Note: the PDK is modified. The flow below ran on ASAP7 with modified .lib files, in which the cells' delays, pin capacitances and power were randomly rescaled. The results are therefore not those of the original ASAP7. The other PDK files (.lef, .gds, wire RC) are unchanged.

--- src/rtl/fifo_stream_reader_pkg.sv ---
// Shared definitions for the FIFO stream reader: default sizes and the
// occupancy encoding of the 2-entry output buffer.
package fifo_pkg;

  localparam int DEF_WIDTH = 8;
  localparam int DEF_DEPTH = 8;

  typedef enum logic [1:0] {
    EMPTY = 2'd0,
    ONE   = 2'd1,
    TWO   = 2'd2
  } occ_state_t;

  // Number of words held for a given occupancy state.
  function automatic logic [1:0] occ_level(occ_state_t s);
    return 2'(s);
  endfunction

endpackage

--- src/rtl/fifo_stream_reader_if.sv ---
// FIFO-side and stream-side signals of the reader bundled together.
// master: the reader itself; slave: the FIFO plus downstream consumer.
interface fifo_stream_reader_if
  import fifo_pkg::*;
#(
  parameter int WIDTH = DEF_WIDTH,
  parameter int DEPTH = DEF_DEPTH
);
  localparam int CW = $clog2(DEPTH) + 8;

  logic             en;
  logic             r_en;
  logic             empty;
  logic [WIDTH-1:0] data_out;
  logic             m_valid;
  logic [WIDTH-1:0] m_data;
  logic             m_ready;
  logic [CW-1:0]    rd_count;

  modport master (
    input  en, empty, data_out, m_ready,
    output r_en, m_valid, m_data, rd_count
  );

  modport slave (
    output en, empty, data_out, m_ready,
    input  r_en, m_valid, m_data, rd_count
  );

endinterface

--- src/rtl/fifo_stream_reader_skid_buf.sv ---
// Two-entry output buffer holding words returned by the FIFO until the
// downstream consumer takes them. Head/data come straight from registers.
//
// state | meaning
// EMPTY | no word held, m_valid low
// ONE   | one word held at head
// TWO   | both entries full, head is the older word
module stream_skid_buf
  import fifo_pkg::*;
#(
  parameter int WIDTH = DEF_WIDTH
) (
  input  logic             clk,
  input  logic             rst_n,
  input  logic             push_i,
  input  logic             pop_i,
  input  logic [WIDTH-1:0] din_i,
  output logic [WIDTH-1:0] dout_o,
  output logic             valid_o,
  output occ_state_t       occ_o
);

  occ_state_t       occ_q, occ_d;
  logic             hd_q, hd_d;
  logic [WIDTH-1:0] mem_q [2];
  logic             do_pop;
  logic             do_push;
  logic             wr_idx;

  // Next occupancy and head pointer; a pop frees the head slot, so the tail
  // slot is head^1 only when exactly one word is held.
  always_comb begin
    do_pop  = pop_i && (occ_q != EMPTY);
    do_push = push_i && ((occ_q != TWO) || do_pop);
    wr_idx  = hd_q ^ (occ_q == ONE);
    occ_d   = occ_q;
    hd_d    = hd_q;
    if (do_pop) begin
      hd_d = ~hd_q;
    end
    unique case ({do_push, do_pop})
      2'b10:   occ_d = (occ_q == EMPTY) ? ONE : TWO;
      2'b01:   occ_d = (occ_q == TWO) ? ONE : EMPTY;
      default: occ_d = occ_q;
    endcase
  end

  // Occupancy state and head pointer registers.
  always_ff @(posedge clk) begin
    if (!rst_n) begin
      occ_q <= EMPTY;
      hd_q  <= 1'b0;
    end else begin
      occ_q <= occ_d;
      hd_q  <= hd_d;
    end
  end

  // Storage entries; contents after reset are irrelevant.
  always_ff @(posedge clk) begin
    if (do_push) begin
      mem_q[wr_idx] <= din_i;
    end
  end

  assign dout_o  = mem_q[hd_q];
  assign valid_o = (occ_q != EMPTY);
  assign occ_o   = occ_q;

endmodule

--- src/rtl/fifo_stream_reader.sv ---
// Reads a 1-cycle-latency synchronous FIFO and presents its words as a
// valid/ready stream. Reads are issued only when the output buffer is
// guaranteed room for the returning word, so nothing is ever dropped.
module fifo_stream_reader
  import fifo_pkg::*;
#(
  parameter int WIDTH = DEF_WIDTH,
  parameter int DEPTH = DEF_DEPTH
) (
  input  logic                 clk,
  input  logic                 rst_n,
  fifo_stream_reader_if.master bus
);

  localparam int CW = $clog2(DEPTH) + 8;

  logic             inflight_q, inflight_d;
  logic [CW-1:0]    rd_count_q, rd_count_d;
  logic             pop;
  logic             r_en;
  logic             credit;
  logic [2:0]       level;
  logic             buf_valid;
  logic [WIDTH-1:0] buf_data;
  occ_state_t       occ;

  stream_skid_buf #(.WIDTH(WIDTH)) u_buf (
    .clk     (clk),
    .rst_n   (rst_n),
    .push_i  (inflight_q),
    .pop_i   (pop),
    .din_i   (bus.data_out),
    .dout_o  (buf_data),
    .valid_o (buf_valid),
    .occ_o   (occ)
  );

  // Read credit: held words plus the word in flight, minus a word leaving
  // this cycle, must stay below the buffer depth of two.
  always_comb begin
    pop        = buf_valid && bus.m_ready;
    level      = {1'b0, occ_level(occ)} + {2'b00, inflight_q};
    credit     = pop ? (level < 3'd3) : (level < 3'd2);
    r_en       = rst_n && bus.en && !bus.empty && credit;
    inflight_d = r_en;
    rd_count_d = pop ? rd_count_q + CW'(1) : rd_count_q;
  end

  // Inflight flag and delivered-word counter.
  always_ff @(posedge clk) begin
    if (!rst_n) begin
      inflight_q <= 1'b0;
      rd_count_q <= '0;
    end else begin
      inflight_q <= inflight_d;
      rd_count_q <= rd_count_d;
    end
  end

  assign bus.r_en     = r_en;
  assign bus.m_valid  = buf_valid;
  assign bus.m_data   = buf_data;
  assign bus.rd_count = rd_count_q;

endmodule
--- src/flat_wrapper.sv ---
// flat-port wrapper written by rule: the top's interface ports become plain ports
module fifo_stream_reader_flat import fifo_pkg::*;
#(
  parameter int WIDTH = DEF_WIDTH,
  parameter int DEPTH = DEF_DEPTH
)
  (clk, rst_n, bus_en, bus_empty, bus_data_out, bus_m_ready, bus_r_en, bus_m_valid, bus_m_data, bus_rd_count);
  fifo_stream_reader_if #(.WIDTH(WIDTH), .DEPTH(DEPTH)) bus_i ();
  input  logic clk;
  input  logic rst_n;
  input wire logic [$bits(bus_i.en)-1:0] bus_en;
  input wire logic [$bits(bus_i.empty)-1:0] bus_empty;
  input wire logic [$bits(bus_i.data_out)-1:0] bus_data_out;
  input wire logic [$bits(bus_i.m_ready)-1:0] bus_m_ready;
  output wire logic [$bits(bus_i.r_en)-1:0] bus_r_en;
  output wire logic [$bits(bus_i.m_valid)-1:0] bus_m_valid;
  output wire logic [$bits(bus_i.m_data)-1:0] bus_m_data;
  output wire logic [$bits(bus_i.rd_count)-1:0] bus_rd_count;
  assign bus_i.en = bus_en;
  assign bus_i.empty = bus_empty;
  assign bus_i.data_out = bus_data_out;
  assign bus_i.m_ready = bus_m_ready;
  assign bus_r_en = bus_i.r_en;
  assign bus_m_valid = bus_i.m_valid;
  assign bus_m_data = bus_i.m_data;
  assign bus_rd_count = bus_i.rd_count;
  fifo_stream_reader #(.WIDTH(WIDTH), .DEPTH(DEPTH)) u_core (.clk(clk), .rst_n(rst_n), .bus(bus_i));
endmodule
--- config.mk ---
export PLATFORM = asap7
export DESIGN_NAME = fifo_stream_reader_flat
export DESIGN_NICKNAME = d
export VERILOG_FILES = /design/src/rtl/fifo_stream_reader_pkg.sv /design/src/rtl/fifo_stream_reader_if.sv /design/src/rtl/fifo_stream_reader_skid_buf.sv /design/src/rtl/fifo_stream_reader.sv /design/src/flat_wrapper.sv
export SDC_FILE = /design/constraint.sdc
export NUM_CORES = 1
export LEC_CHECK = 0
export BUFFER_PORTS_ARGS = -buffer_cell BUFx2_ASAP7_75t_R
export CAP_MARGIN = 40
export CELL_PAD_IN_SITES_DETAIL_PLACEMENT = 1
export CELL_PAD_IN_SITES_GLOBAL_PLACEMENT = 1
export CORE_ASPECT_RATIO = 1.2
export CORE_MARGIN = 1
export CORE_UTILIZATION = 44
export CORNER = WC
export DETAILED_ROUTE_END_ITERATION = 12
export PLACE_DENSITY_LB_ADDON = 0.25
export SETUP_SLACK_MARGIN = 5.0
export SLEW_MARGIN = 20
export SYNTH_ARGS = -nofsm -noshare
export SYNTH_HDL_FRONTEND = slang
export SYNTH_SLANG_ARGS = --single-unit
export WC_NLDM_LIB_FILES = /design/modified/asap7sc7p5t_AO_RVT_SS_nldm_211120.lib /design/modified/asap7sc7p5t_INVBUF_RVT_SS_nldm_220122.lib /design/modified/asap7sc7p5t_OA_RVT_SS_nldm_211120.lib /design/modified/asap7sc7p5t_SIMPLE_RVT_SS_nldm_211120.lib /design/modified/asap7sc7p5t_SEQ_RVT_SS_nldm_220123.lib
--- constraint.sdc ---
# times in ps, capacitances in fF
create_clock -name clk -period 390 [get_ports clk]
set_input_delay 39 -clock clk [delete_from_list [all_inputs] [get_ports clk]]
set_output_delay 39 -clock clk [all_outputs]
set_load 10 [all_outputs]
--- asap7_excerpts/config.mk ---
# Excerpt of asap7/config.mk
# A value set with ?= is a default, which the design's own settings replace.
export DONT_USE_CELLS          = *x1p*_ASAP7* *xp*_ASAP7*
export DONT_USE_CELLS          += SDF* ICG*
export IO_PLACER_H             ?= M4
export IO_PLACER_V             ?= M5
export PLACE_DENSITY ?= 0.60
export MIN_ROUTING_LAYER       ?= M2
export MIN_CLK_ROUTING_LAYER   ?= M4
export MAX_ROUTING_LAYER       ?= M7
--- asap7_excerpts/tech.lef ---
# Excerpt of asap7/lef/asap7_tech_1x_201209.lef
LAYER M1
  TYPE ROUTING ;
  DIRECTION VERTICAL ;
  PITCH 0.036 ;
  WIDTH 0.018 ;
END M1
LAYER M2
  TYPE ROUTING ;
  DIRECTION HORIZONTAL ;
  WIDTH 0.018 ;
  PITCH 0.045 0.036 ;
END M2
LAYER M3
  TYPE ROUTING ;
  DIRECTION VERTICAL ;
  PITCH 0.036 ;
  WIDTH 0.018 ;
END M3
LAYER M4
  TYPE ROUTING ;
  DIRECTION HORIZONTAL ;
  PITCH 0.048 ;
  WIDTH 0.024 ;
END M4
LAYER M5
  TYPE ROUTING ;
  DIRECTION VERTICAL ;
  PITCH 0.048 ;
  WIDTH 0.024 ;
END M5
LAYER M6
  TYPE ROUTING ;
  DIRECTION HORIZONTAL ;
  PITCH 0.064 ;
  WIDTH 0.032 ;
END M6
LAYER M7
  TYPE ROUTING ;
  DIRECTION VERTICAL ;
  PITCH 0.064 ;
  WIDTH 0.032 ;
  TYPE ROUTING ;
  DIRECTION VERTICAL ;
END M7
# Excerpt of asap7/lef/asap7sc7p5t_28_R_1x_220121a.lef
SITE asap7sc7p5t
  CLASS CORE ;
  SIZE 0.054 BY 0.270 ;
END asap7sc7p5t
--- asap7_excerpts/setRC.tcl ---
# Excerpt of asap7/setRC.tcl
# kohm/um and fF/um, for estimates until the routed wires are extracted.
set_layer_rc -layer M2 -resistance 4.62311E-02 -capacitance 1.84542E-01
set_layer_rc -layer M3 -resistance 3.63251E-02 -capacitance 1.53955E-01
set_layer_rc -layer M4 -resistance 2.03083E-02 -capacitance 1.89434E-01
set_layer_rc -layer M5 -resistance 1.93005E-02 -capacitance 1.71593E-01
set_layer_rc -layer M6 -resistance 1.18619E-02 -capacitance 1.76146E-01
set_layer_rc -layer M7 -resistance 1.25311E-02 -capacitance 1.47030E-01
set_wire_rc -signal -resistance 3.23151E-02 -capacitance 1.73323E-01
set_wire_rc -clock -resistance 5.13971E-02 -capacitance 1.44549E-01
--- asap7_excerpts/modified/cells.lib ---
/* modified .lib: these are not the original PDK's values */
/* An excerpt, not the whole library; the values are the modified ones that the flow read. It holds,
   for a selection of cell families, the type with the most instances after synthesis (run 1). Some
   cells of the worst setup path after synthesis (run 1) are included. Some of that path's arcs have
   their delay table, with only the index points near the path's slews and loads. Where several
   tables fit an arc's edges, the slowest sets its delay; tables that set no delay on this path are
   left out. The other tables are samples, cut to their first index points. All files have the units
   and conditions of the first. Everything else is left out. */
/* /design/modified/asap7sc7p5t_AO_RVT_SS_nldm_211120.lib (modified) */
library (asap7sc7p5t_AO_RVT_SS_nldm_211120) {
  delay_model : table_lookup;
  capacitive_load_unit (1,ff);
  leakage_power_unit : "1pW";
  time_unit : "1ps";
  voltage_unit : "1V";
  input_threshold_pct_fall : 50;
  input_threshold_pct_rise : 50;
  nom_voltage : 0.63;
  output_threshold_pct_fall : 50;
  output_threshold_pct_rise : 50;
  slew_lower_threshold_pct_fall : 10;
  slew_lower_threshold_pct_rise : 10;
  slew_upper_threshold_pct_fall : 90;
  slew_upper_threshold_pct_rise : 90;
  lu_table_template (delay_template_7x7_x1) {
    variable_1 : input_net_transition;
    variable_2 : total_output_net_capacitance;
  }
  cell (AO21x1_ASAP7_75t_R) {
    area : 0.08748;
    leakage_power () {
      value : 702.051;
    }
    pin (Y) {
      direction : output;
      function : "(A1 * A2) + (B)";
      max_capacitance : 46.08;
      timing () {
        related_pin : "A2";
        timing_sense : positive_unate;
        timing_type : combinational;
        cell_rise (delay_template_7x7_x1) {
          index_1 ("10, 20, 40");
          index_2 ("0.72, 1.44");
          values ( \
            "19.4614, 23.3754", \
            "21.9184, 25.8242", \
            "26.1005, 30.0424" \
          );
        }
      }
    }
    pin (A1) {
      direction : input;
      capacitance : 0.519651;
      rise_capacitance : 0.519651;
      fall_capacitance : 0.512131;
    }
    pin (A2) {
      direction : input;
      capacitance : 0.533535;
      rise_capacitance : 0.533294;
      fall_capacitance : 0.533535;
    }
    pin (B) {
      direction : input;
      capacitance : 0.534432;
      rise_capacitance : 0.530594;
      fall_capacitance : 0.534432;
    }
  }
}
/* /design/modified/asap7sc7p5t_INVBUF_RVT_SS_nldm_220122.lib (modified) */
library (asap7sc7p5t_INVBUF_RVT_SS_nldm_211120) {
  lu_table_template (delay_template_7x7_x1) {
    variable_1 : input_net_transition;
    variable_2 : total_output_net_capacitance;
  }
  cell (BUFx3_ASAP7_75t_R) {
    area : 0.08748;
    leakage_power () {
      value : 2432.81;
    }
    pin (Y) {
      direction : output;
      function : "A";
      max_capacitance : 92.16;
      timing () {
        related_pin : "A";
        timing_sense : positive_unate;
        timing_type : combinational;
        cell_rise (delay_template_7x7_x1) {
          index_1 ("10, 20");
          index_2 ("1.44, 2.88");
          values ( \
            "22.4494, 26.058", \
            "26.0574, 29.642" \
          );
        }
      }
    }
    pin (A) {
      direction : input;
      capacitance : 0.517182;
      rise_capacitance : 0.517137;
      fall_capacitance : 0.517182;
    }
  }
  cell (INVx1_ASAP7_75t_R) {
    area : 0.04374;
    leakage_power () {
      value : 396.008;
    }
    pin (Y) {
      direction : output;
      function : "!A";
      max_capacitance : 46.08;
      timing () {
        related_pin : "A";
        timing_sense : negative_unate;
        timing_type : combinational;
        cell_rise (delay_template_7x7_x1) {
          index_1 ("20, 40");
          index_2 ("5.76, 11.52");
          values ( \
            "38.6398, 68.4334", \
            "44.8309, 74.534" \
          );
        }
      }
    }
    pin (A) {
      direction : input;
      capacitance : 0.515102;
      rise_capacitance : 0.515102;
      fall_capacitance : 0.51452;
    }
  }
}
/* /design/modified/asap7sc7p5t_OA_RVT_SS_nldm_211120.lib (modified) */
library (asap7sc7p5t_OA_RVT_SS_nldm_211120) {
  lu_table_template (delay_template_7x7_x1) {
    variable_1 : input_net_transition;
    variable_2 : total_output_net_capacitance;
  }
  power_lut_template (power_template_7x7_x1) {
    variable_1 : input_transition_time;
    variable_2 : total_output_net_capacitance;
  }
  cell (OA211x2_ASAP7_75t_R) {
    area : 0.11664;
    pin (Y) {
      direction : output;
      function : "(A1 * B * C) + (A2 * B * C)";
      max_capacitance : 92.16;
      timing () {
        related_pin : "B";
        timing_sense : positive_unate;
        timing_type : combinational;
        when : "(A1 * !A2 * C)";
        cell_rise (delay_template_7x7_x1) {
          index_1 ("10, 20, 40");
          index_2 ("1.44, 2.88");
          values ( \
            "39.0512, 45.378", \
            "41.6145, 47.9348", \
            "46.6424, 52.9432" \
          );
        }
      }
    }
    pin (A1) {
      direction : input;
      capacitance : 0.316763;
      rise_capacitance : 0.315038;
      fall_capacitance : 0.316763;
    }
    pin (A2) {
      direction : input;
      capacitance : 0.336982;
      rise_capacitance : 0.336982;
      fall_capacitance : 0.336667;
    }
    pin (B) {
      direction : input;
      capacitance : 0.255459;
      rise_capacitance : 0.255459;
      fall_capacitance : 0.251954;
    }
    pin (C) {
      direction : input;
      capacitance : 0.262609;
      rise_capacitance : 0.262609;
      fall_capacitance : 0.257788;
    }
  }
  cell (OA21x2_ASAP7_75t_R) {
    area : 0.10206;
    leakage_power () {
      value : 1222.88;
    }
    pin (Y) {
      direction : output;
      function : "(A1 * B) + (A2 * B)";
      max_capacitance : 92.16;
      internal_power () {
        related_pin : "B";
        when : "(!A1 * A2)";
        rise_power (power_template_7x7_x1) {
          index_1 ("5, 10, 20");
          index_2 ("1.44, 2.88");
          values ( \
            "0.0894751, 0.0934057", \
            "0.0882232, 0.0920153", \
            "0.0861088, 0.0895427" \
          );
        }
      }
    }
    pin (A1) {
      direction : input;
      capacitance : 0.359104;
      rise_capacitance : 0.355832;
      fall_capacitance : 0.359104;
    }
    pin (A2) {
      direction : input;
      capacitance : 0.380047;
      rise_capacitance : 0.380047;
      fall_capacitance : 0.379501;
    }
    pin (B) {
      direction : input;
      capacitance : 0.372126;
      rise_capacitance : 0.372126;
      fall_capacitance : 0.367883;
    }
  }
}
/* /design/modified/asap7sc7p5t_SIMPLE_RVT_SS_nldm_211120.lib (modified) */
library (asap7sc7p5t_SIMPLE_RVT_SS_nldm_211120) {
  lu_table_template (delay_template_7x7_x1) {
    variable_1 : input_net_transition;
    variable_2 : total_output_net_capacitance;
  }
  power_lut_template (power_template_7x7_x1) {
    variable_1 : input_transition_time;
    variable_2 : total_output_net_capacitance;
  }
  cell (AND3x1_ASAP7_75t_R) {
    area : 0.08748;
    leakage_power () {
      value : 964.992;
    }
    pin (Y) {
      direction : output;
      function : "(A * B * C)";
      max_capacitance : 46.08;
    }
    pin (A) {
      direction : input;
      capacitance : 0.504775;
      rise_capacitance : 0.503282;
      fall_capacitance : 0.504775;
    }
    pin (B) {
      direction : input;
      capacitance : 0.470242;
      rise_capacitance : 0.470242;
      fall_capacitance : 0.461825;
    }
    pin (C) {
      direction : input;
      capacitance : 0.469516;
      rise_capacitance : 0.469516;
      fall_capacitance : 0.459472;
    }
  }
  cell (AND5x2_ASAP7_75t_R) {
    area : 0.2916;
    pin (Y) {
      direction : output;
      function : "(A * B * C * D * E)";
      max_capacitance : 368.64;
      timing () {
        related_pin : "C";
        timing_sense : positive_unate;
        timing_type : combinational;
        cell_rise (delay_template_7x7_x1) {
          index_1 ("40, 80, 160");
          index_2 ("5.76, 11.52");
          values ( \
            "79.0701, 99.7352", \
            "86.6662, 107.408", \
            "98.04, 119.258" \
          );
        }
      }
    }
    pin (A) {
      direction : input;
      capacitance : 0.856349;
      rise_capacitance : 0.853972;
      fall_capacitance : 0.856349;
    }
    pin (B) {
      direction : input;
      capacitance : 0.814295;
      rise_capacitance : 0.814295;
      fall_capacitance : 0.785889;
    }
    pin (C) {
      direction : input;
      capacitance : 0.83933;
      rise_capacitance : 0.83933;
      fall_capacitance : 0.810339;
    }
    pin (D) {
      direction : input;
      capacitance : 0.811426;
      rise_capacitance : 0.811426;
      fall_capacitance : 0.775707;
    }
    pin (E) {
      direction : input;
      capacitance : 0.798624;
      rise_capacitance : 0.798624;
      fall_capacitance : 0.763779;
    }
  }
  cell (NAND2x1_ASAP7_75t_R) {
    area : 0.08748;
    leakage_power () {
      value : 428.358;
    }
    pin (Y) {
      direction : output;
      function : "(!A) + (!B)";
      max_capacitance : 46.08;
      timing () {
        related_pin : "A";
        timing_sense : negative_unate;
        timing_type : combinational;
        cell_rise (delay_template_7x7_x1) {
          index_1 ("5, 10");
          index_2 ("0.72, 1.44");
          values ( \
            "15.0962, 19.883", \
            "16.7544, 21.5823" \
          );
        }
      }
    }
    pin (A) {
      direction : input;
      capacitance : 0.952646;
      rise_capacitance : 0.952646;
      fall_capacitance : 0.919193;
    }
    pin (B) {
      direction : input;
      capacitance : 0.952177;
      rise_capacitance : 0.952083;
      fall_capacitance : 0.952177;
    }
  }
  cell (NOR2x1_ASAP7_75t_R) {
    area : 0.08748;
    leakage_power () {
      value : 1014.4;
    }
    pin (Y) {
      direction : output;
      function : "(!A * !B)";
      max_capacitance : 46.08;
      timing () {
        related_pin : "A";
        timing_sense : negative_unate;
        timing_type : combinational;
        cell_rise (delay_template_7x7_x1) {
          index_1 ("5, 10, 20");
          index_2 ("0.72, 1.44");
          values ( \
            "15.7575, 21.0121", \
            "17.6018, 22.8954", \
            "20.7945, 26.1276" \
          );
        }
      }
    }
    pin (A) {
      direction : input;
      capacitance : 0.940205;
      rise_capacitance : 0.913092;
      fall_capacitance : 0.940205;
    }
    pin (B) {
      direction : input;
      capacitance : 0.955654;
      rise_capacitance : 0.955654;
      fall_capacitance : 0.953931;
    }
  }
  cell (OR4x1_ASAP7_75t_R) {
    area : 0.10206;
    leakage_power () {
      value : 485.486;
    }
    pin (Y) {
      direction : output;
      function : "(A) + (B) + (C) + (D)";
      max_capacitance : 46.08;
      timing () {
        related_pin : "A";
        timing_sense : positive_unate;
        timing_type : combinational;
        cell_rise (delay_template_7x7_x1) {
          index_1 ("5, 10, 20");
          index_2 ("0.72, 1.44");
          values ( \
            "14.1132, 17.6859", \
            "15.4852, 19.0585", \
            "18.0738, 21.6545" \
          );
        }
      }
      internal_power () {
        related_pin : "D";
        rise_power (power_template_7x7_x1) {
          index_1 ("5, 10");
          index_2 ("0.72, 1.44, 2.88");
          values ( \
            "0.072899, 0.0754306, 0.0775034", \
            "0.0712626, 0.0737365, 0.0759411" \
          );
        }
      }
    }
    pin (A) {
      direction : input;
      capacitance : 0.387792;
      rise_capacitance : 0.387792;
      fall_capacitance : 0.385819;
    }
    pin (B) {
      direction : input;
      capacitance : 0.356916;
      rise_capacitance : 0.352437;
      fall_capacitance : 0.356916;
    }
    pin (C) {
      direction : input;
      capacitance : 0.354097;
      rise_capacitance : 0.348563;
      fall_capacitance : 0.354097;
    }
    pin (D) {
      direction : input;
      capacitance : 0.367462;
      rise_capacitance : 0.360704;
      fall_capacitance : 0.367462;
    }
  }
  cell (XNOR2x1_ASAP7_75t_R) {
    area : 0.17496;
    leakage_power () {
      value : 1828;
    }
    pin (Y) {
      direction : output;
      function : "(A * B) + (!A * !B)";
      max_capacitance : 46.08;
      timing () {
        related_pin : "A";
        timing_sense : positive_unate;
        timing_type : combinational;
        when : "B";
        cell_rise (delay_template_7x7_x1) {
          index_1 ("5, 10");
          index_2 ("0.72, 1.44, 2.88");
          values ( \
            "31.5322, 35.3316, 41.559", \
            "33.1351, 36.8462, 43.3018" \
          );
        }
      }
    }
    pin (A) {
      direction : input;
      capacitance : 1.00303;
      rise_capacitance : 0.994428;
      fall_capacitance : 1.00303;
    }
    pin (B) {
      direction : input;
      capacitance : 1.00938;
      rise_capacitance : 1.00524;
      fall_capacitance : 1.00938;
    }
  }
}
/* /design/modified/asap7sc7p5t_SEQ_RVT_SS_nldm_220123.lib (modified) */
library (asap7sc7p5t_SEQ_RVT_SS_nldm_220123) {
  lu_table_template (delay_template_7x7) {
    variable_1 : input_net_transition;
    variable_2 : total_output_net_capacitance;
  }
  power_lut_template (passive_power_template_7x1) {
    variable_1 : input_transition_time;
  }
  cell (DFFHQNx1_ASAP7_75t_R) {
    area : 0.2916;
    leakage_power () {
      value : 1700.05;
    }
    pin (QN) {
      direction : output;
      function : "IQN";
      max_capacitance : 46.08;
      timing () {
        related_pin : "CLK";
        timing_sense : non_unate;
        timing_type : rising_edge;
        cell_fall (delay_template_7x7) {
          index_1 ("5, 10");
          index_2 ("0.72, 1.44, 2.88");
          values ( \
            "53.7758, 60.2562, 70.4569", \
            "55.1898, 61.6669, 71.8779" \
          );
        }
      }
    }
    pin (CLK) {
      direction : input;
      capacitance : 0.375176;
      rise_capacitance : 0.375116;
      fall_capacitance : 0.375176;
      internal_power () {
        when : "(!D * !QN)";
        fall_power (passive_power_template_7x1) {
          index_1 ("5, 10, 20");
          values ( \
            "0.261755, 0.260535, 0.258159" \
          );
        }
      }
    }
    pin (D) {
      direction : input;
      capacitance : 0.44077;
      rise_capacitance : 0.44077;
      fall_capacitance : 0.435672;
    }
    ff (IQN,IQNN) {
      clocked_on : "CLK";
      next_state : "!D";
    }
  }
}
# results with the modified .lib
[Yosys cells after proc, flatten, opt, wreduce, memory -nomap -nowiden]
Memories as Yosys holds them, arrays and structs flattened. A register that Yosys moved wholly into a read port is not among the register bits.
Index checks and enable logic that the tools add are counted.
Cells by class
  $add $sub $neg: 2
  $lt $le $gt $ge: 2
  eq/ne operators: 5
  multiplexer cells: 8
  bitwise gates (word level): 2
  reductions and logical operators: 11
Operators by type and width (count)
  11-bit by 1-bit adder with 11-bit output, second input constant: 1
  1-bit logical AND: 6
  3-bit by 2-bit less-than comparator with 1-bit output, second input constant: 2
  1-bit two-way mux: 6
  2-bit by 1-bit equality test with 1-bit output, second input constant: 2
  2-bit equality test, second input constant: 2
  2-bit one-hot mux with 2 select lines: 1
  2-bit nonzero test: 2
  2-bit by 1-bit adder with 3-bit output: 1
  2-bit logical NOT: 1
  2-bit two-way mux: 1
  2-bit inequality test, second input constant: 1
  1-bit logical NOT: 1
  1-bit logical OR: 1
  1-bit inverter: 1
  1-bit XOR: 1
Storage, ports and cells
  register bits after elaboration: 15
  memory bits (writable): 16
  input bits: 13
  output and inout port bits: 21
  word-level logic and storage cells: 35
  memories: 1
Memory list
  u_core.u_buf.mem_q: depth 2, bits a word 8, rd ports 1, clocked after memory_dff 1, write ports 1, RTL line fifo_stream_reader_skid_buf.sv:25  | logic [WIDTH-1:0] mem_q [2];

[Longest topological paths before layout]
Gate-level depths: netlist (run 1).
  depth in word-level cells: 7
  gate-level depth with buffers: 7
  mapped depth without buffers: 5

[Hierarchy]
From an unflattened synthesis (run 1), not the netlist that was laid out.
Unflattened totals
  cell total of the unflattened synthesis: 207
  area, all modules: 25.748 um^2
By module, submodules not included
  stream_skid_buf: times used 1, cells an instance 138, area each 16.913 um^2, seq. area each 5.832 um^2
  fifo_stream_reader: times used 1, cells an instance 69, area each 8.835 um^2, seq. area each 3.499 um^2

[Worst setup path before layout (run 1)]
No wires, ideal clock.
  path kind: reg2reg
  start: register u_core.rd_count_q[3], in the netlist u_core.bus.rd_count[3]
  end: register u_core.rd_count_q[5], in the netlist u_core.bus.rd_count[5]
  setup time: 21.1 ps
  data arrival time: 286.9 ps
  data required time: 368.9 ps
  path slack: 81.9 ps
  cell stages (with the launch flop): 6
  buffers on the path: 1
  clock period less this slack: 308.1 ps
  path through: DFFHQNx1 -> INVx1 -> AND5x2 -> AO21x1 -> OA211x2 -> BUFx3
Between the ends
  cells in the longest elaborated chain, start to end: 1
Ends and longest elaborated chain
  from (decl): RTL line fifo_stream_reader.sv:18  | logic [CW-1:0] rd_count_q, rd_count_d;
  from (signal assigned): RTL line fifo_stream_reader.sv:56  | rd_count_q <= rd_count_d;
  11-bit by 1-bit adder with 11-bit output: RTL line fifo_stream_reader.sv:46  | rd_count_d = pop ? rd_count_q + CW'(1) : rd_count_q;
Every way passes these cells.
A chain may end at the register's enable or synchronous reset.

[Final worst setup path (run 1)]
  start: register u_core.u_buf.occ_q[1], in the netlist u_core.u_buf.occ_o[1]
  end: output port bus_r_en
Between the ends
  cells in the longest elaborated chain, start to end: 4
  elaborated cells on any way between the ends: 7
  those cells by class: add/sub (1); order compare (2); mux (1); reduce/logical (3)
Ends and longest elaborated chain
  from (decl): RTL line fifo_stream_reader_skid_buf.sv:23  | occ_state_t occ_q, occ_d;
  from (signal assigned): RTL line fifo_stream_reader_skid_buf.sv:51  | occ_q <= EMPTY;
  from (signal assigned): RTL line fifo_stream_reader_skid_buf.sv:54  | occ_q <= occ_d;
  2-bit by 1-bit adder with 3-bit output or 2-bit nonzero test (tied branches): RTL line fifo_stream_reader.sv:42, fifo_stream_reader_skid_buf.sv:67
  3-bit by 2-bit less-than comparator with 1-bit output or 1-bit logical AND (tied branches): RTL line fifo_stream_reader.sv:43, fifo_stream_reader.sv:41
  1-bit two-way mux (*): RTL line fifo_stream_reader.sv:43  | credit = pop ? (level < 3'd3) : (level < 3'd2);
  1-bit logical AND (*): RTL line fifo_stream_reader.sv:44  | r_en = rst_n && bus.en && !bus.empty && credit;
  to (decl): RTL line flat_wrapper.sv:15  | output wire logic [$bits(bus_i.r_en)-1:0] bus_r_en;
Mark *: on every way between the ends. The rest lies on a longest branch, timed or not.

[Use of the excerpt's cells after synthesis (run 1)]
Cells by type
  DFFHQNx1: count 32, area of all instances 9.331 um^2
  INVx1: count 32, area of all instances 1.400 um^2
  OA21x2: count 29, area of all instances 2.960 um^2
  BUFx3: count 19, area of all instances 1.662 um^2
  OR4x1: count 17, area of all instances 1.735 um^2
  AND3x1: count 9, area of all instances 0.787 um^2
  NAND2x1: count 9, area of all instances 0.787 um^2
  AO21x1: count 7, area of all instances 0.612 um^2
  OA211x2: count 5, area of all instances 0.583 um^2
  NOR2x1: count 5, area of all instances 0.437 um^2
  AND5x2: count 1, area of all instances 0.292 um^2
  XNOR2x1: count 1, area of all instances 0.175 um^2
  other types (16): count 47, area of all instances 5.030 um^2
  all cells: count 213, area of all instances 25.792 um^2

[Worst setup path after synthesis (run 1), arc by arc]
No wires, ideal clock.
Start of the path
  path kind: reg2reg
  clock arrival at the launching flip-flop: 0.0 ps
Arc by arc
  DFFHQNx1: pins CLK -> QN, transitions rise -> fall, input slew 0.0 ps, output load 1.79 fF, cell delay 61.3 ps
  INVx1: pins A -> Y, transitions fall -> rise, input slew 34.1 ps, output load 10.84 fF, cell delay 69.2 ps
  AND5x2: pins C -> Y, transitions rise -> rise, input slew 127.1 ps, output load 1.54 fF, cell delay 78.0 ps
  AO21x1: pins A2 -> Y, transitions rise -> rise, input slew 28.8 ps, output load 0.26 fF, cell delay 21.2 ps
  OA211x2: pins B -> Y, transitions rise -> rise, input slew 10.6 ps, output load 0.52 fF, cell delay 35.2 ps
  BUFx3: pins A -> Y, transitions rise -> rise, input slew 15.7 ps, output load 0.44 fF, cell delay 22.0 ps
At the end point
  data arrival time: 286.9 ps
  data required time: 368.9 ps
  path slack: 81.9 ps

# results with the modified .lib
==> results of run 1 <==
[cells by family after synthesis]
logic type             count (synthesis)  share of synthesized area, %
AO/OA/AOI/OAI                         48                          19.2
XOR/XNOR                               3                          1.92
AND/OR/NAND/NOR                       59                          23.9
flip-flops                            32                          36.2
buffers and inverters                 71                          18.8
[stage by stage]
| stage | power (mW) | util (%) | hold slack [ps] | cells | worst slack (ps) |
|---|---|---|---|---|---|
| detailed placement | 0.118 | 47.5 | 62.5 | 268 | 91.1 |
| CTS | 0.156 | 49.0 | 18.9 | 278 | 12.5 |
| finish | 0.155 | 49.0 | 20.7 | 278 | 23.0 |
| global placement | 0.117 | 47.5 | 60.4 | 268 | 96.2 |
| floorplan | 0.125 | - | 44.5 | 213 | 81.9 |
| global route | 0.162 | 49.0 | 19.6 | 278 | 8.27 |
[timing repair]
action / CTS / global route
resized for setup: 0 / 1
endpoints found under the setup margin: 0 / 1
hold buffers: 2 / 0
hold endpoints to repair: 1 / 0
[flip-flops by register name, indices dropped and copies added (netlist names), named ones only]
name                 count
u_core.inflight_q        1
u_core.bus.rd_count     11
u_core.u_buf.hd_q        1
u_core.u_buf.occ_o       2
u_core.u_buf.mem_q      16
[power by group through the flow]
stage	registers (mW)	logic (mW)	clock network [mW]
after global placement	0.0638	0.0534	0
final	0.0620	0.0538	0.0390
after global routing	0.0628	0.0566	0.0423
after CTS	0.0621	0.0544	0.0397
after floorplan	0.0624	0.0627	0
after detailed placement	0.0640	0.0539	0
[metal layers]
| metal | up-vias | routed length (um) | GRT usage (%) |
|---|---|---|---|
| M3 | 60 | 230 | 13.0 |
| M6 | 0 | 0 | 0 |
| M7 | - | 0 | 0 |
| M4 | 17 | 32 | 2.99 |
| M5 | 0 | 18 | 2.62 |
| M2 | 874 | 171 | 12.2 |
| M1 | 689 | - | - |
[worst max-delay path, cell delays in order (launching register included)]
cell and delay (ps):
DFFHQNx1_ASAP7_75t_R 92, OA21x2_ASAP7_75t_R 42, AO21x1_ASAP7_75t_R 22, AND4x1_ASAP7_75t_R 46
BUFx2_ASAP7_75t_R 58
[synthesized netlist by cell type, drive strengths merged]
library cell  instances  area (sq um)
NOR3                  2         0.583
XOR2                  1         0.160
NAND2                 9         0.787
OR5                   2         0.233
NOR2                  5         0.437
AO21                  8         0.714
OR2                   1        0.0875
AOI21                 1         0.117
OAI21                 5         0.583
OR3                   7         0.612
BUF                  38          3.35
OA21                 29          2.96
AND2                  4         0.408
AND5                  1         0.292
XNOR2                 2         0.335
DFFHQN               32          9.33
INV                  33          1.49
AND4                  2         0.204
OR4                  17          1.74
OA211                 5         0.583
AND3                  9         0.787
[final cells by class]
type / count / area [sq um] / area share [%]
clock buffers: 8 / 0.685 / 2.50
inverters: 33 / 1.49 / 5.42
multi-input cells: 110 / 11.6 / 42.3
flip-flops and latches: 32 / 9.35 / 34.1
well taps: 60 / 1.75 / 6.38
repair buffers: 35 / 2.55 / 9.30
[final timing paths]
path / to / slack (ps)
max reg2reg: u_core.u_buf.mem_q[0][5] / 88
max: bus_r_en / 23
min reg2reg: u_core.bus.rd_count[9] / 62
min: u_core.bus.rd_count[9] / 21
==> flow_summary.ini, run 1 <==
[sta]
finalWorstPathRequiredPeriod_ps = 367
rsz0062_at_grt = no
clock_skew_ps = 5.67
finalHoldViolCount = 0
period_share_pct = 94.1
slew_headroom_pct = 49.5
timing.final.max_slew_violations = 0
tightest_slew_ps = 162
final_layout_setup_total_negative_slack_ps = 0
timing.final.setup_violations = 0
max_clock_freq_ghz = 2.72

[power]
intPower_mw = 0.0918
p_switching_mw = 0.0627
ir_drop_v = 0.00116
p_leak_nw = 197
seq_power_share_pct = 40.1
powerDensity_mw_per_mm2 = 5640
share_comb_of_total_power_pct = 34.7
power_switching_share_pct = 40.5
power_frac_clock_pct = 25.2

[detailed_routing]
routed_wirelength_um = 453
wl_per_cell_um = 1.63
vias = 1640
dr.first_iter.drc_count = 20
drt-vias-per-instance = 5.90
route.antenna.remaining_nets = 0
remaining_drc_errors = 0
detailedRoute.firstPassIterationCount = 3

[critical_path]
worstSetupEndpointType = output pin
worst_setup_path_start_kind = register
worst_ep_arrival_time_ps = 328
critical_path_peak_fanout = 8
worst_r2r_path_depth = 4
path_class = reg -> out
regToRegStartpoint = u_core.u_buf.occ_o[0]
worstPathRequired_ps = 351
crit_path_start = u_core.u_buf.occ_o[1]

[logic_synthesis]
netlist_instances = 213
synth_sequential_area_ratio_pct = 36.2
syn-num-nets = 226
ys_types = 28
synth.cell_area_sq_um = 25.8
yosysWarnings = 1
postSynthAreaPerCell_sq_um = 0.121
yosys_register_bits = 32

[finish]
num_antenna_cells = 0
fillerInstances = 402
drive_gt1_share_pct = 41.3
final_nets = 230
areaGrowthSynthToFinish_pct = 6.39
mostFrequentLayoutCells = BUFx2_ASAP7_75t_R, INVx1_ASAP7_75t_R, DFFHQNx1_ASAP7_75t_R
leading_cell_type_in_the_layout_fill_and_taps_excluded = BUFx2_ASAP7_75t_R
postLayoutCellArea_sq_um = 27.4

[clock_tree]
clk_sinks = 32
cts.clk_slew.worst_paths_ps = 39
cts_made_buffers = 5
insertion_delay_ps = 69
cts.htree.levels = 2
tritoncts_clock_tree = built
clock_root_buffer = BUFx2_ASAP7_75t_R
cts_setup_buffers = 0
cts.path.max_buffers = 2

[grt]
overflow = 0
gr-usage-all-layers_pct = 6.33
grt_first_pass_wirelength_um = 753
pin_count_of_the_biggest_net_entering_global_routing = 19
vias_in_the_first_global_route = 1730

[die]
die_height_um = 10.4
floorplan.rows = 30
ios = 34
core_sq_um = 56.0
die_area_sq_um = 93.4
die-width_um = 8.99
initial_utilization_pct = 46.1

[placement]
io_buffer_count = 33
detailed_place_hpwl_um = 350
gpl.final_weighted_congestion = 0.512
placement.cell_area_sq_um = 26.6

[min_path]
hp-start = rst_n
min_path_cells = 3
hold_path.class = in -> reg

[outcome]
outcome = completed

[run]
timing.max_cap.violations = 0
No activity file was read; power rests on OpenSTA's default activity.
==> run 2, diff against run 1 <==
--- a/config.mk
+++ b/config.mk
@@ -19,5 +19,7 @@
 export SLEW_MARGIN = 20
 export SYNTH_ARGS = -nofsm -noshare
 export SYNTH_HDL_FRONTEND = slang
+export SYNTH_HIERARCHICAL = 1
+export SYNTH_MINIMUM_KEEP_SIZE = 0
 export SYNTH_SLANG_ARGS = --single-unit
 export WC_NLDM_LIB_FILES = /design/modified/asap7sc7p5t_AO_RVT_SS_nldm_211120.lib /design/modified/asap7sc7p5t_INVBUF_RVT_SS_nldm_220122.lib /design/modified/asap7sc7p5t_OA_RVT_SS_nldm_211120.lib /design/modified/asap7sc7p5t_SIMPLE_RVT_SS_nldm_211120.lib /design/modified/asap7sc7p5t_SEQ_RVT_SS_nldm_220123.lib
# results with the modified .lib
==> flow_summary.ini, run 2 <==
[run]
timing.max_cap.violations = 0

[finish]
num_antenna_cells = 0
finalNonFillerCells = 289
mostFrequentLayoutCells = BUFx2_ASAP7_75t_R, DFFHQNx1_ASAP7_75t_R, INVx1_ASAP7_75t_R
leading_cell_type_in_the_layout_fill_and_taps_excluded = BUFx2_ASAP7_75t_R
registers.top_by_ff_count = u_core/u_buf/mem_q
largest_register_ff_count = 16
final_nets = 241
areaGrowthSynthToFinish_pct = 11.1
drive_gt1_share_pct = 43.7

[detailed_routing]
drt-vias-per-instance = 5.70
wirelength_m2_um = 161
routed_wirelength_um = 463
m3_wirelength_um = 248
m4RoutedLength_um = 33
dr.first_iter.drc_count = 19
wl_per_cell_um = 1.60
remaining_drc_errors = 0
route.antenna.remaining_nets = 0
vias = 1647
detailedRoute.firstPassIterationCount = 2

[logic_synthesis]
synth-xor-area-share_pct = 3.28
synth_simple_gate_area_share_pct = 24.8
synth.cell_area_sq_um = 25.7
synth_compound_gate_area_share_pct = 17.4
yosys_register_bits = 32
async_flop_share_pct = 0
yosysTopAreaCell = DFFHQNx1_ASAP7_75t_R
yosys-top-cells-area = DFFHQNx1_ASAP7_75t_R, OA21x2_ASAP7_75t_R, BUFx6f_ASAP7_75t_R, OR3x1_ASAP7_75t_R, INVx1_ASAP7_75t_R
postSynthAreaPerCell_sq_um = 0.124
syn-num-nets = 220
synth-adder-area-share_pct = 0
ys_dominant_reg_cell = DFFHQNx1_ASAP7_75t_R
ys_types = 29
netlist_instances = 207
synth_sequential_area_ratio_pct = 36.2
post_synth_most_frequent_cells = DFFHQNx1_ASAP7_75t_R, INVx1_ASAP7_75t_R, OA21x2_ASAP7_75t_R
synth_top_cell_area_share_pct = 36.2
synthMostInstantiatedCell = DFFHQNx1_ASAP7_75t_R
combinational_family_with_the_most_area_after_synthesis = simple AND/OR/NAND/NOR gates
yosysWarnings = 34

[sta]
max_clock_freq_ghz = 2.61
post-route-worst-setup-slack_ps = 7.42
clock_skew_ps = 6.61
finalHoldViolCount = 0
period_share_pct = 98.1
rsz0062_at_grt = yes
tightest_slew_ps = 151
slew_headroom_pct = 52.8
timing.final.setup_violations = 0
timing.final.max_slew_violations = 0
finalWorstPathRequiredPeriod_ps = 383

[placement]
dp_cells = 273
io_buffer_count = 33
detailed_place_hpwl_um = 369
gpl.final_weighted_congestion = 0.509
pre_cts_ws_ps = 29.8

[clock_tree]
clock_root_buffer = BUFx2_ASAP7_75t_R
cts.path.max_buffers = 2
cts.htree.levels = 2
cts_made_buffers = 5
clk_sinks = 32
cts.clk_slew.worst_paths_ps = 43
tritoncts_clock_tree = built
insertion_delay_ps = 70

[critical_path]
worstSetupEndpointType = output pin
regToRegStartpoint = u_core/u_buf/occ_o[1]
worst_setup_path_start_kind = register
path_class = reg -> out
worst_ep_arrival_time_ps = 344
worstPathRequired_ps = 351
critical_path_peak_fanout = 3
crit_path_start = u_core/u_buf/occ_o[1]
timing.reg2reg.setup_slack_ps = 25

[power]
powerDensity_mw_per_mm2 = 5090
post-layout-total-power_mw = 0.146
p_leak_nw = 231
ir_drop_v = 0.00115

[die]
die_area_sq_um = 93.2
die-width_um = 8.98
ios = 34
initial_utilization_pct = 46.0
die_height_um = 10.4
core_sq_um = 56.0
floorplan.rows = 30

[min_path]
hold_path.class = in -> reg
hp-start = bus_data_out[3]

[outcome]
outcome = completed

[grt]
overflow = 0
grt_first_pass_wirelength_um = 760
gr-usage-all-layers_pct = 6.54
vias_in_the_first_global_route = 1719
pin_count_of_the_biggest_net_entering_global_routing = 17
## run 2: logic make-up (layout without fill, tap and decap cells)
family,after synthesis,after routing
AND/OR/NAND/NOR,64,64
AO/OA/AOI/OAI,43,43
buffers and inverters,63,85
flip-flops,32,32
XOR/XNOR,5,5
## run 2: path summary, 6_finish.rpt
check,depth (start not counted),end
setup reg to reg,8,u_core/u_buf/mem_q[1][6]
setup / recovery,6,bus_r_en
hold reg to reg,2,u_core/u_buf/mem_q[1][0]
hold / removal,3,u_core/u_buf/mem_q[1][3]
## run 2: routing by layer
layer	part of all wire, %	GRT usage (%)
M2	35	11.5
M3	54	14.4
M4	7.1	2.63
M5	4.3	2.99
M6	0	0
M7	0	0
## run 2: layout make-up
class | count | area (sq um)
fill | 404 | 27.4
multi-input combinational | 112 | 11.8
sequential | 32 | 9.33
timing repair buffer | 43 | 3.38
tap | 60 | 1.75
inverter | 34 | 1.63
clock buffer | 7 | 0.642
clock inverter | 1 | 0.0729
## run 2: timing repair
item,in CTS,in global routing
hold endpoints to repair,1,0
setup buffers,4,2
resized for setup,4,0
endpoints found under the setup margin,1,1
pin swaps,3,3
hold buffers,2,0
## run 2: power by group
group | total, mW | switching (mW) | internal, mW
clock network | 0.0396 | 0.0226 | 0.0170
registers | 0.0580 | 0.00436 | 0.0535
logic | 0.0482 | 0.0319 | 0.0161
total | 0.146 | 0.0589 | 0.0866
## run 2: worst max-delay path, stage by stage, from the launching register on
cell	delay [ps]
DFFHQNx1_ASAP7_75t_R	80
NAND2x2_ASAP7_75t_R	32
NAND2x2_ASAP7_75t_R	18
OA21x2_ASAP7_75t_R	36
OAI21x1_ASAP7_75t_R	19
AND4x2_ASAP7_75t_R	55
BUFx6f_ASAP7_75t_R	34
## run 2: stage by stage
stage          hold WS [ps]  TNS (ps)  util, %  cell area [sq um]
4_1_cts                10.4         0     50.8               28.4
3_3_place_gp           71.4         0     48.4               27.1
3_5_place_dp           72.0         0     48.4               27.1
5_1_grt                7.11     -9.26     51.1               28.6
2_1_floorplan          45.8     -99.0        -               25.8
6_report               12.8         0     51.1               28.6
==> run 3, diff against run 2 <==
--- a/config.mk
+++ b/config.mk
@@ -5,14 +5,14 @@
 export SDC_FILE = /design/constraint.sdc
 export NUM_CORES = 1
 export LEC_CHECK = 0
+export ABC_AREA = 1
 export BUFFER_PORTS_ARGS = -buffer_cell BUFx2_ASAP7_75t_R
 export CAP_MARGIN = 40
-export CELL_PAD_IN_SITES_DETAIL_PLACEMENT = 1
-export CELL_PAD_IN_SITES_GLOBAL_PLACEMENT = 1
 export CORE_ASPECT_RATIO = 1.2
 export CORE_MARGIN = 1
-export CORE_UTILIZATION = 44
+export CORE_UTILIZATION = 50
 export CORNER = WC
+export CTS_CLUSTER_SIZE = 30
 export DETAILED_ROUTE_END_ITERATION = 12
 export PLACE_DENSITY_LB_ADDON = 0.25
 export SETUP_SLACK_MARGIN = 5.0
# results with the modified .lib
==> flow_summary.ini, run 3 <==
[critical_path]
regToRegStartpoint = u_core/u_buf/occ_o[1]
worst_r2r_path_depth = 7
worst_ep_arrival_time_ps = 310
critical_path.reg2reg.endpoint = u_core/u_buf/mem_q[1][1]
timing.critical_path.slowest_cell_delay_ps = 75
worstSetupEndpointType = output pin
timing.critical_path.slowest_stage_cell = DFFHQNx1_ASAP7_75t_R
critical_path_peak_fanout = 5
critical_path.n_buffers_inverters = 3
timing.reg2reg.setup_slack_ps = 58
worst_setup_path_start_kind = register
crit_chain = BUFx3, INVx5, OA21x2, AOI211x1, BUFx2
path_class = reg -> out
path_delay_family = buffers and inverters
worstPathRequired_ps = 351

[die]
die_area_sq_um = 83.9
core_sq_um = 49.0
die-width_um = 8.53
die_height_um = 9.84
floorplan.rows = 28
initial_utilization_pct = 52.2
ios = 34

[logic_synthesis]
netlist_instances = 202
yosysTopAreaCell = DFFHQNx1_ASAP7_75t_R
yosys_register_bits = 32
syn-num-nets = 215
yosysWarnings = 34
postSynthAreaPerCell_sq_um = 0.127
synthMostInstantiatedCell = INVx1_ASAP7_75t_R
post_synth_most_frequent_cells = INVx1_ASAP7_75t_R, DFFHQNx1_ASAP7_75t_R, OAI21x1_ASAP7_75t_R
synth_top_cell_area_share_pct = 36.5
async_flop_share_pct = 0
ys_dominant_reg_cell = DFFHQNx1_ASAP7_75t_R
synth_sequential_area_ratio_pct = 36.5
ys_types = 23
yosys-top-cells-area = DFFHQNx1_ASAP7_75t_R, AOI211x1_ASAP7_75t_R, OAI21x1_ASAP7_75t_R, AOI21x1_ASAP7_75t_R, INVx1_ASAP7_75t_R
synth.cell_area_sq_um = 25.6

[finish]
final_nets = 256
registers.top_by_ff_count = u_core/u_buf/mem_q
mostFrequentLayoutCells = BUFx2_ASAP7_75t_R, INVx1_ASAP7_75t_R, DFFHQNx1_ASAP7_75t_R
finalNonFillerCells = 297
areaGrowthSynthToFinish_pct = 15.3
num_antenna_cells = 0
leading_cell_type_in_the_layout_fill_and_taps_excluded = BUFx2_ASAP7_75t_R
drive_gt1_share_pct = 31.1
fillerInstances = 286
largest_register_ff_count = 16

[detailed_routing]
drt-vias-per-instance = 5.56
wl_per_cell_um = 1.31
dr.first_iter.drc_count = 16
m3_wirelength_um = 188
routed_wirelength_um = 389
route.antenna.remaining_nets = 0
wirelength_m2_um = 156
detailedRoute.firstPassIterationCount = 3
remaining_drc_errors = 0
vias = 1651
m4RoutedLength_um = 28

[grt]
pin_count_of_the_biggest_net_entering_global_routing = 18
overflow = 0
vias_in_the_first_global_route = 1692
grt_first_pass_wirelength_um = 684
gr-usage-all-layers_pct = 6.40

[placement]
io_buffer_count = 33
detailed_place_hpwl_um = 307
dp_cells = 283
gpl.final_weighted_congestion = 0.496

[run]
timing.max_cap.violations = 0

[sta]
period_share_pct = 89.4
finalHoldViolCount = 0
timing.final.max_slew_violations = 0
max_clock_freq_ghz = 2.87
final_layout_setup_total_negative_slack_ps = 0
timing.final.setup_violations = 0
slew_headroom_pct = 63.9
tightest_slew_ps = 116
rsz0062_at_grt = no
timing.hold.ws_ps = 6.49
clock_skew_ps = 5.55
finalWorstPathRequiredPeriod_ps = 349

[clock_tree]
cts.path.max_buffers = 2
clk_sinks = 32
clock_root_buffer = BUFx2_ASAP7_75t_R
cts_setup_buffers = 0
insertion_delay_ps = 67
tritoncts_clock_tree = built
cts.clk_slew.worst_paths_ps = 38
cts_made_buffers = 5
cts.htree.levels = 2

[min_path]
hold_path.class = in -> reg
min_path_cells = 3
holdPathEnd = u_core/bus.rd_count[10]
hp-start = rst_n

[power]
p_leak_nw = 196
powerDensity_mw_per_mm2 = 6220
ir_drop_v = 0.00134

[outcome]
outcome = completed
-- run 3: how the worst max path moves through the flow --
stage / to / slack (ps) / startpoint / cells past startpoint
floorplan: u_core/u_buf/mem_q[0][0] / 13 / u_core/u_buf/occ_o[1] / 9
global placement: u_core/u_buf/mem_q[1][5] / 66 / u_core/u_buf/occ_o[1] / 6
detailed placement: u_core/u_buf/mem_q[1][0] / 61 / u_core/u_buf/occ_o[0] / 7
CTS: bus_m_data[4] / 13 / register / 4
global route: bus_r_en / 25 / u_core/u_buf/occ_o[0] / 5
finish: bus_r_en / 41 / u_core/u_buf/occ_o[0] / 5
-- run 3: metrics by stage --
stage | setup slack [ps] | power [mW] | utilization (%) | cell area, sq um
finish | 41.3 | 0.183 | 60.2 | 29.5
global route | 25.4 | 0.192 | 60.2 | 29.5
CTS | 13.4 | 0.185 | 60.2 | 29.5
detailed placement | 60.7 | 0.157 | 58.1 | 28.5
global placement | 66.4 | 0.156 | 58.1 | 28.5
floorplan | 13.0 | 0.146 | - | 25.6
-- run 3: cell type report --
class / instances / area (sq um) / area share (%)
Timing Repair Buffer: 46 / 3.41 / 11.6
Inverter: 45 / 2.16 / 7.32
Sequential cell: 32 / 9.33 / 31.6
Multi-Input combinational cell: 113 / 12.6 / 42.7
Clock buffer: 5 / 0.365 / 1.24
Tap cell: 56 / 1.63 / 5.54
-- run 3: report_power, final --
| part | switching (mW) | leakage [nW] | internal [mW] |
|---|---|---|---|
| logic | 0.0615 | 143 | 0.0223 |
| registers | 0.00879 | 48.8 | 0.0623 |
| clock network | 0.0201 | 4.05 | 0.00822 |
-- run 3: what timing repair did --
action	4_1_cts	5_1_grt
hold endpoints to repair	17	0
gates resized for setup	0	1
hold buffers	9	0
setup endpoints to repair	0	3
-- run 3: cells by family after synthesis --
kind of cell | Yosys count | share of synthesized area, %
buffers and inverters | 57 | 14.5
AO/OA/AOI/OAI | 74 | 34.9
flip-flops | 32 | 36.5
AND/OR/NAND/NOR | 39 | 14.1
-- run 3: tightest hold or removal path: cells and delay by family --
| kind | cells | cell delay [ps] |
|---|---|---|
| AO/OA/AOI/OAI | 2 | 22 |
| buffers and inverters | 1 | 33 |
-- run 3: layer usage --
metal	share of wire, %	vias up	GRT usage [%]
M7	0	-	0
M6	0	0	0
M5	3.9	0	2.72
M4	7.2	23	2.88
M3	48	58	12.5
M2	40	845	13.3
M1	-	725	-
